$ cat config.mk
export PLATFORM = ihp-sg13g2
export DESIGN_NAME = prime_test_scheduler
export DESIGN_NICKNAME = d
export VERILOG_FILES = /design/src/rtl/prime_test_scheduler.sv
export SDC_FILE = /design/constraint.sdc
export NUM_CORES = 1
export LEC_CHECK = 0
export ABC_AREA = 1
export BUFFER_PORTS_ARGS = -buffer_cell sg13g2_buf_2
export CAP_MARGIN = 20
export CELL_PAD_IN_SITES_DETAIL_PLACEMENT = 1
export CELL_PAD_IN_SITES_GLOBAL_PLACEMENT = 1
export CORE_ASPECT_RATIO = 1.75
export CORE_MARGIN = 20
export CORE_UTILIZATION = 45
export DETAILED_ROUTE_END_ITERATION = 12
export PLACE_DENSITY = 0.85
export SKIP_LAST_GASP = 1
export SLEW_MARGIN = 40
export SYNTH_ARGS = -nofsm -noshare
export SYNTH_HDL_FRONTEND = slang
export SYNTH_SLANG_ARGS = --single-unit
$ cat constraint.sdc
create_clock -name clk -period 14.95 [get_ports clk]
set_input_delay 1.495 -clock clk [delete_from_list [all_inputs] [get_ports clk]]
set_output_delay 1.495 -clock clk [all_outputs]
set_load 0.01 [all_outputs]
$ cat src/rtl/prime_test_scheduler.sv
// Round-robin front end sharing one trial-division prime-test engine among NUM_REQ requesters.
// The engine tests one divisor per cycle and returns each result tagged with the requester index.
module prime_test_scheduler #(
    parameter int NUM_REQ = 4,
    parameter int WIDTH   = 8,
    localparam int IDW    = $clog2(NUM_REQ)
) (
    input  logic                       clk,
    input  logic                       rst_n,
    input  logic [NUM_REQ-1:0]         req_valid,
    input  logic [NUM_REQ*WIDTH-1:0]   req_number,
    output logic [NUM_REQ-1:0]         req_ready,
    output logic                       rsp_valid,
    input  logic                       rsp_ready,
    output logic [IDW-1:0]             rsp_id,
    output logic [WIDTH-1:0]           rsp_number,
    output logic                       rsp_is_prime,
    output logic [15:0]                prime_count,
    output logic                       busy
);

    // state | meaning
    // IDLE  | waiting for any req_valid; round-robin grant from ptr+1
    // TEST  | one trial divisor per cycle until a decision is reached
    // RESP  | result held on rsp_* until rsp_ready handshake
    typedef enum logic [1:0] {IDLE, TEST, RESP} state_t;

    localparam int SQW = 2*WIDTH + 2;

    state_t             state;
    state_t             state_next;

    logic [IDW-1:0]     ptr;
    logic [IDW-1:0]     id;
    logic [WIDTH-1:0]   num;
    logic [WIDTH:0]     divisor;

    logic [NUM_REQ-1:0] grant;
    logic [IDW-1:0]     grant_id;
    logic [WIDTH-1:0]   grant_number;
    logic               grant_found;

    logic [SQW-1:0]     div_sq;
    logic [WIDTH:0]     remainder;
    logic               is_small;
    logic               sq_over;
    logic               divides;
    logic               decide;
    logic               result;
    logic               accept;
    logic               handshake;

    // Two passes: indices above ptr first, then wrap around to ptr itself.
    always_comb begin
        grant        = '0;
        grant_id     = '0;
        grant_number = '0;
        grant_found  = 1'b0;
        for (int i = 0; i < NUM_REQ; i++) begin
            if (!grant_found && req_valid[i] && (IDW'(i) > ptr)) begin
                grant_found  = 1'b1;
                grant[i]     = 1'b1;
                grant_id     = IDW'(i);
                grant_number = req_number[i*WIDTH +: WIDTH];
            end
        end
        for (int i = 0; i < NUM_REQ; i++) begin
            if (!grant_found && req_valid[i] && (IDW'(i) <= ptr)) begin
                grant_found  = 1'b1;
                grant[i]     = 1'b1;
                grant_id     = IDW'(i);
                grant_number = req_number[i*WIDTH +: WIDTH];
            end
        end
    end

    assign div_sq    = SQW'(divisor) * SQW'(divisor);
    assign remainder = {1'b0, num} % divisor;
    assign is_small  = (num < WIDTH'(2));
    assign sq_over   = (div_sq > SQW'(num));
    assign divides   = (remainder == '0);
    assign decide    = (state == TEST) && (is_small || sq_over || divides);
    assign result    = !is_small && sq_over;
    assign accept    = (state == IDLE) && grant_found;
    assign handshake = rsp_valid && rsp_ready;

    always_ff @(posedge clk or negedge rst_n) begin
        if (!rst_n) begin
            state <= IDLE;
        end else begin
            state <= state_next;
        end
    end

    always_comb begin
        state_next = state;
        unique case (state)
            IDLE:    if (grant_found) state_next = TEST;
            TEST:    if (decide)      state_next = RESP;
            RESP:    if (handshake)   state_next = IDLE;
            default:                  state_next = IDLE;
        endcase
    end

    // Grant strobe is masked while reset is asserted so all outputs read 0 in reset.
    always_comb begin
        req_ready = '0;
        busy      = (state != IDLE);
        if ((state == IDLE) && rst_n) begin
            req_ready = grant;
        end
    end

    always_ff @(posedge clk or negedge rst_n) begin
        if (!rst_n) begin
            ptr          <= IDW'(NUM_REQ - 1);
            id           <= '0;
            num          <= '0;
            divisor      <= (WIDTH+1)'(2);
            rsp_valid    <= 1'b0;
            rsp_id       <= '0;
            rsp_number   <= '0;
            rsp_is_prime <= 1'b0;
            prime_count  <= '0;
        end else begin
            if (accept) begin
                ptr     <= grant_id;
                id      <= grant_id;
                num     <= grant_number;
                divisor <= (WIDTH+1)'(2);
            end else if ((state == TEST) && !decide) begin
                divisor <= divisor + (WIDTH+1)'(1);
            end

            if (decide) begin
                rsp_valid    <= 1'b1;
                rsp_id       <= id;
                rsp_number   <= num;
                rsp_is_prime <= result;
            end else if (handshake) begin
                rsp_valid    <= 1'b0;
            end

            if (handshake && rsp_is_prime && (prime_count != 16'hFFFF)) begin
                prime_count <= prime_count + 16'd1;
            end
        end
    end

endmodule
==> flow_summary.yaml, run 1 <==
outcome:
  outcome: "finished, final reports clean"
synth:
  seq_area_frac_synth_pct: 23.69
  syn_nets: 942
  postSynthCellCount: 903
  ys_ff_latch: 51
  ys_types: 36
  ys.flop_type: "dfrbpq_1"
  synth_area_um2: 10550
  synth.top_cell.area_share_pct: 23.69
  ys_top_cells_by_count: "184 x nand2_1, 85 x nand2_2, 83 x inv_1, 83 x nand3_1, 83 x nor2_1"
  yosysWarnings: 1
  synthTopCellsByArea: "dfrbpq_1 24%, nand2_1 13%, nand2_2 8.8%"
  syn_avg_cell_area_um2: 11.68
  yosys.area.top_type: "dfrbpq_1"
  yosysMostFrequentCell: "nand2_1"
floorplanning:
  die_h_um: 242.5
  core_um2: 22640
  taps: 0
  rows: 52
  start_util_pct: 46.57
  die_area_um2: 37760
  io_pins: 72
  dieWidth_um: 155.7
critical_path:
  crit_slowest_cell: "dfrbpq_1"
  critical_path.max_stage_delay_ns: 0.30
  cp.arrival_ns: 8.09
  cp-startpoint: "divisor[3]"
  r2r_start: "divisor[3]"
  crit_top_cell: "nand2_2"
  cp.required_ns: 14.99
  critPathCaptureType: "flip-flop"
  critPathLaunchType: "flip-flop"
  critPathKind: "reg2reg"
  path_max_fanout: 8
timing:
  final.setup_skew_ns: 0.003295
  report.final.slew_viol_count: 0
  drv_fanout: 0
  slew_headroom_pct: 88.03
  finalSetupViolCount: 0
  setup_slack_ns: 6.898
  worstMarginPinSlew_ns: 0.3002
  finalHoldViolations: 0
  fmax_mhz: 124.2
  setup_tns_ns: 0
  post-route-period-util_pct: 53.86
  rsz0062_at_grt: "no"
  min_period_ns: 8.052
placed_design:
  io_buffer_count: 71
  routabilityCongestion: 0.5831
  post-place-ws_ns: 6.968
  place_hpwl_mm: 20.61
final_layout:
  post_route_cells_drive_above_1_share_pct: 21.25
  syn2layout_area_growth_pct: 4.921
  diodes: 0
  final_nets: 1029
route:
  ant_nets: 0
  vias: 5978
  wl_per_cell_um: 24.35
  wl_metal4_mm: 1.079
  wl_mm: 24.18
  metal3_wirelength_mm: 9.067
  wl_metal2_mm: 14.03
  drt_iter0_drc: 317
  first_pass_iters: 5
  drc: 0
  via_per_inst: 6.020
global_routing:
  busiest_layer: "Metal2"
  grt_use_metal2_pct: 25.62
  grt_pass1_wl_mm: 38.89
  antenna_found_initial: 0
  grt_usage_pct: 8.886
  grt_overflow: 0
  grt_pass1_vias: 5956
  use_metal4_pct: 0.1938
  grt_max_degree: 9
  grt_use_metal3_pct: 11.43
hold_path:
  hp-class: "reg2reg"
  hold_start: "prime_count[9]"
clock_tree:
  cts_buffer_depth: 2
  clockRootBuffer: "buf_8"
  h-tree-depth: 3
  cts_resized: 0
  numCtsBuffers: 9
  cts.sinks: 51
  clk_latency_ns: 0.18
  clk_pin_slew_ns: 0.03
  cts_hold_buf: 0
  postCtsSetupBuffers: 0
  cts_tree: "built"
run:
  cap_violations: 0
==> worst paths after layout <==
path | slack [ns] | endpoint | cells after the start
worst max-delay path | 6.90 | rsp_number[1] | 82
worst min-delay path | 0.29 | prime_count[9] | 1
worst max register to register | 6.90 | rsp_number[1] | 82
worst min register to register | 0.29 | prime_count[9] | 1
max in group asynchronous | 12.61 | num[0] | 4
min in group asynchronous | 1.55 | prime_count[8] | 1
==> cell usage in the layout, fill, tap and decap left out, drive strengths merged <==
cell type and count:
nand3b 3, a21o 7, a21oi 59, and2 10, dfrbpq 51, nand2 269, and3 4, nand2b 26
nor4 2, inv 102, nand4 9, xor2 12, o21ai 38, nor2 89, nand3 83, or2 4
buf 115, xnor2 52, a22oi 21, nor2b 27, a221oi 1, nor3 9
==> layout make-up <==
type,count,area [µm²]
clock inverters,5,27.22
multi-input cells,725,6842
fillers,1826,11580
repair buffers,106,898.1
clock buffers,9,212.3
flip-flops and latches,51,2498
inverters,97,586.1
==> worst max-delay path, delay by kind of cell, from the launching register on <==
kind | cells | cell delay, ns
and+or+nand+nor | 64 | 4.95
AOI/OAI and AO/OA | 7 | 1.08
buffers and inverters | 6 | 0.97
xor gates and xnor gates | 5 | 0.61
DFF | 1 | 0.30
==> metal layers <==
metal   vias up  part of all wire (%)
Metal1     3110                     -
Metal2     2714                    58
Metal3      154                    37
Metal4        0                   4.5
Metal5        -                     0
==> registers in the layout, summed over array words and instances, names as in the netlist <==
signal,cells
prime_count,16
divisor,9
num,8
rsp_number,8
id,2
ptr,2
rsp_id,2
state,2
rsp_is_prime,1
rsp_valid,1
==> cell families after synthesis <==
| logic type | after synthesis | synth area share [%] |
|---|---|---|
| buffers and inverters | 127 | 11.43 |
| and+or+nand+nor | 535 | 43.96 |
| AOI/OAI and AO/OA | 126 | 12.11 |
| DFF | 51 | 23.69 |
| xor gates and xnor gates | 64 | 8.810 |
==> through the flow <==
stage,utilization [%],hold WS [ns],cell area (µm²),instances
floorplan,-,0.2674,10550,903
global placement,47.80,0.2817,10820,979
detailed placement,47.80,0.2847,10820,979
CTS,48.86,0.2968,11060,993
global route,48.86,0.3068,11060,993
finish,48.86,0.2901,11060,993
Power of run 1 is not shown: default switching activity piles up to over one toggle a cycle in this logic, so the estimate is an artifact.
==> run 2: changes to the inputs <==
clock period = 7.6 ns   (was 14.95 ns; I/O delays follow)
==> run 2 against run 1 <==
Effect of this change: critical path depth grew 4; non-clock buffer count grew 95; clock skew is essentially flat; core utilization grew 4.4 points; first-iteration DRC count grew 21%; flip-flop and latch count is the same; die area is the same; critical endpoint is now divisor[4].
==> flow_summary.yaml, run 2 (synthesized netlist as in run 1, its figures left out) <==
global_routing:
  grt_pass1_vias: 5956
  grt_overflow: 0
  grt_pass1_wl_mm: 38.43
  antenna_found_initial: 0
  grt_usage_pct: 8.798
  grt_max_degree: 9
run:
  cap_violations: 0
clock_tree:
  cts_buffer_depth: 2
  clk_latency_ns: 0.18
  cts_tree: "built"
  numCtsBuffers: 9
  clk_pin_slew_ns: 0.03
  clockRootBuffer: "buf_8"
  cts.sinks: 51
  h-tree-depth: 3
route:
  wl_per_cell_um: 24.71
  first_pass_iters: 4
  ant_nets: 0
  wl_mm: 26.89
  drt_iter0_drc: 383
  drc: 0
  vias: 6588
  via_per_inst: 6.055
floorplanning:
  taps: 0
  rows: 52
  core_um2: 22640
  die_area_um2: 37760
  io_pins: 72
  start_util_pct: 46.57
  dieWidth_um: 155.7
  die_h_um: 242.5
timing:
  min_period_ns: 7.514
  finalHoldViolations: 0
  final.setup_skew_ns: 0.002866
  slew_headroom_pct: 89.22
  fmax_mhz: 133.1
  drv_fanout: 0
  finalSetupViolCount: 0
  setup_tns_ns: 0
  post-route-period-util_pct: 98.87
  report.final.slew_viol_count: 0
  worstMarginPinSlew_ns: 0.2703
  rsz0062_at_grt: "yes"
  whs_ns: 0.2904
critical_path:
  cp.arrival_ns: 7.57
  critPathTopFamily: "simple AND/OR/NAND/NOR gates"
  critPathCaptureType: "flip-flop"
  critical_path.max_stage_delay_ns: 0.20
  critPathLaunchType: "flip-flop"
  cp_num_buf_inv: 7
  critPathKind: "reg2reg"
  crit_top_cell: "nand2_2"
  cp-startpoint: "divisor[7]"
  r2r_start: "divisor[7]"
  cp.required_ns: 7.65
  crit_slowest_cell: "dfrbpq_2"
  path_max_fanout: 7
final_layout:
  post_route_cells_drive_above_1_share_pct: 24.91
  seq_area_um2: 2515
  final_common_cell: "nand2_1"
  multi_input_area_um2: 6975
  max_flop_register: "prime_count"
  fillCellCount: 1809
  final_nets: 1124
  diodes: 0
  syn2layout_area_growth_pct: 14.35
  fin_cells: 1088
  final_cell_mix: "164 x nand2_1, 112 x buf_1, 105 x nand2_2"
  reg_top3: "prime_count x16, divisor x9"
  largest_register_ffs: 16
hold_path:
  hp-class: "reg2reg"
  hold_start: "prime_count[9]"
placed_design:
  routabilityCongestion: 0.5937
  placed_cells: 982
  io_buffer_count: 71
  place_hpwl_mm: 20.60
outcome:
  outcome: "finished, final reports clean"
## run 2: changes by cell type in the layout (fill, tap and decap cells not counted), moves of 7 or more
| cell | change |
|---|---|
| buf_8 | +7 |
| buf_2 | +8 |
| dfrbpq_1 | -9 |
| nand2_1 | -20 |
| dfrbpq_2 | +9 |
| nand2_2 | +20 |
| buf_1 | +77 |
## run 2: path summary, 6_finish.rpt
kind | end | slack (ns) | cells past startpoint
setup / recovery | divisor[4] | 0.09 | 86
hold / removal | prime_count[9] | 0.29 | 1
setup reg to reg | divisor[4] | 0.09 | 86
hold reg to reg | prime_count[9] | 0.29 | 1
max in group asynchronous | prime_count[12] | 6.09 | 4
min in group asynchronous | prime_count[3] | 0.84 | 1
## run 2: area by class of cell
cell class	count	area share (%)
clock buffer	9	1.760
sequential	51	20.85
timing repair buffer	201	14.41
multi-input combinational	725	57.84
clock inverter	5	0.2257
inverter	97	4.905
## run 2: layer usage
metal / routed length (µm) / GRT usage, % / vias to the layer above
Metal2: 15250 / 25.11 / 3035
Metal3: 9815 / 11.50 / 253
Metal4: 1817 / 0.2180 / 2
Metal1: - / - / 3298
Metal5: 5 / 0 / -
## run 2: metrics by stage
step	cell area, µm²	util (%)	setup WS (ns)
floorplan	10550	-	1.394
global placement	10850	47.92	0.3143
detailed placement	10850	47.92	0.01088
CTS	11100	49.02	0.002395
global route	12060	53.25	-0.5344
finish	12060	53.25	0.08616
## run 2: timing repair
action,in CTS,in global routing
setup buffers,0,93
hold buffers,0,0
setup endpoints to repair,8,19
gates cloned,0,0
resized for setup,1,68
pin swaps,0,61
Power of run 2 is left out for the same reason.
==> run 3: changes to the inputs <==
GPL_ROUTABILITY_DRIVEN = 0   (was not set)
HOLD_SLACK_MARGIN = 0.05   (was not set)
PLACE_DENSITY = not set   (was 0.85)
PLACE_DENSITY_LB_ADDON = 0.12   (was not set)
==> run 3 against run 2 <==
Effect of this change: the run now ends with setup timing unresolved; flip-flop and latch count unchanged; fmax down 3.1%; via count up 3.4%; routed wire length up 9.3%; cell area up 2.4%; critical path type unchanged; setup slack worse by 0.24 ns; critical endpoint is now rsp_number[2]; critical path depth up 1; register-to-register slack worse by 0.24 ns.
==> flow_summary.yaml, run 3 (synthesized netlist as in run 1, its figures left out) <==
outcome:
  outcome: "finished, violations left"
  violations: "setup timing"
critical_path:
  cp.required_ns: 7.64
  critical_path.max_stage_delay_ns: 0.23
  cp.arrival_ns: 7.79
  critPathLaunchType: "flip-flop"
  crit_slowest_cell: "dfrbpq_2"
  crit_top_cell: "buf_1"
  path_max_fanout: 6
  critPathKind: "reg2reg"
  critPathCaptureType: "flip-flop"
floorplanning:
  rows: 52
  io_pins: 72
  die_h_um: 242.5
  die_area_um2: 37760
  taps: 0
  start_util_pct: 46.57
  dieWidth_um: 155.7
  core_um2: 22640
run:
  cap_violations: 0
route:
  metal3_wirelength_mm: 9.986
  drc: 0
  vias: 6809
  drt_iter0_drc: 513
  ant_nets: 0
  wl_mm: 29.40
  wl_per_cell_um: 26.18
  topRoutingLayerUsed: "Metal5"
  first_pass_iters: 4
  wl_metal2_mm: 17.07
  via_per_inst: 6.063
  wl_metal4_mm: 2.338
global_routing:
  antenna_found_initial: 0
  grt_pass1_vias: 5994
  grt_max_degree: 9
  grt_usage_pct: 9.474
  grt_overflow: 0
  grt_pass1_wl_mm: 40.64
clock_tree:
  h-tree-depth: 3
  clk_latency_ns: 0.17
  cts_buffer_depth: 2
  numCtsBuffers: 9
  cts_tree: "built"
  cts.sinks: 51
  clockRootBuffer: "buf_8"
  clk_pin_slew_ns: 0.03
  cts_hold_buf: 0
final_layout:
  final_cell_mix: "164 x nand2_1, 147 x buf_1, 105 x nand2_2"
  post_route_cells_drive_above_1_share_pct: 24.31
  final_common_cell: "nand2_1"
  syn2layout_area_growth_pct: 17.10
  final_nets: 1159
  reg_top3: "prime_count x16, divisor x9"
  max_flop_register: "prime_count"
  multi_input_area_um2: 6987
  fillCellCount: 1821
  diodes: 0
  seq_area_um2: 2513
  largest_register_ffs: 16
timing:
  finalSetupViolCount: 19
  rsz0062_at_grt: "yes"
  post-route-period-util_pct: 102.0
  slew_headroom_pct: 87.05
  drv_fanout: 0
  setup_slack_ns: -0.1512
  whs_ns: 0.2929
  min_period_ns: 7.751
  final.setup_skew_ns: 0.003016
  report.final.slew_viol_count: 0
  fmax_mhz: 129.0
  finalHoldViolations: 0
  worstMarginPinSlew_ns: 0.3247
  setup_tns_ns: -1.939
placed_design:
  place_hpwl_mm: 22.53
  post-place-ws_ns: -0.3319
  io_buffer_count: 71
hold_path:
  hp-class: "reg2reg"
run 3: cell count changes in the layout (fill, tap and decap cells not counted), sizes merged:
cell / change
buf: +35
run 3: through the flow:
stage          cell area [µm²]  cells  util, %
2_1_floorplan            10550    903        -
3_3_place_gp             10890    987    48.11
3_5_place_dp             10890    987    48.11
4_1_cts                  11160   1003    49.30
5_1_grt                  12350   1123    54.54
6_report                 12350   1123    54.54
run 3: worst paths after layout:
| path | start | endpoint | slack (ns) | cells past startpoint |
|---|---|---|---|---|
| min in group asynchronous | rst_n | divisor[0] | 0.85 | 1 |
| min reg2reg | prime_count[9] | prime_count[9] | 0.29 | 1 |
| min | prime_count[9] | prime_count[9] | 0.29 | 1 |
| max in group asynchronous | rst_n | num[0] | 5.99 | 4 |
| max | divisor[3] | rsp_number[2] | -0.15 | 87 |
| max reg2reg | divisor[3] | rsp_number[2] | -0.15 | 87 |
run 3: metal layers:
| metal | GRT usage (%) | vias to the layer above |
|---|---|---|
| Metal5 | 0 | - |
| Metal4 | 0.1211 | 2 |
| Metal3 | 11.47 | 301 |
| Metal2 | 28.33 | 3140 |
| Metal1 | - | 3366 |
run 3: area by class of cell:
class	count	share of cell area (%)
Timing Repair Buffer	236	16.34
Clock buffer	9	1.719
Multi-Input combinational cell	725	56.58
Inverter	97	4.790
Sequential cell	51	20.35
Clock inverter	5	0.2204
run 3: what timing repair did:
item / CTS / global route
setup buffers: 2 / 122
endpoints found under the hold margin: 0 / 0
pin swaps: 3 / 56
resized for setup: 7 / 61
setup endpoints to repair: 19 / 19
run 3: critical path: cells and delay by family, from the launching register on:
family	cells	cell delay, ns
flops	1	0.23
buf+inv	40	3.10
compound gates	7	0.95
xor+xnor	4	0.57
simple gates	36	2.78
Power of run 3 is left out for the same reason.
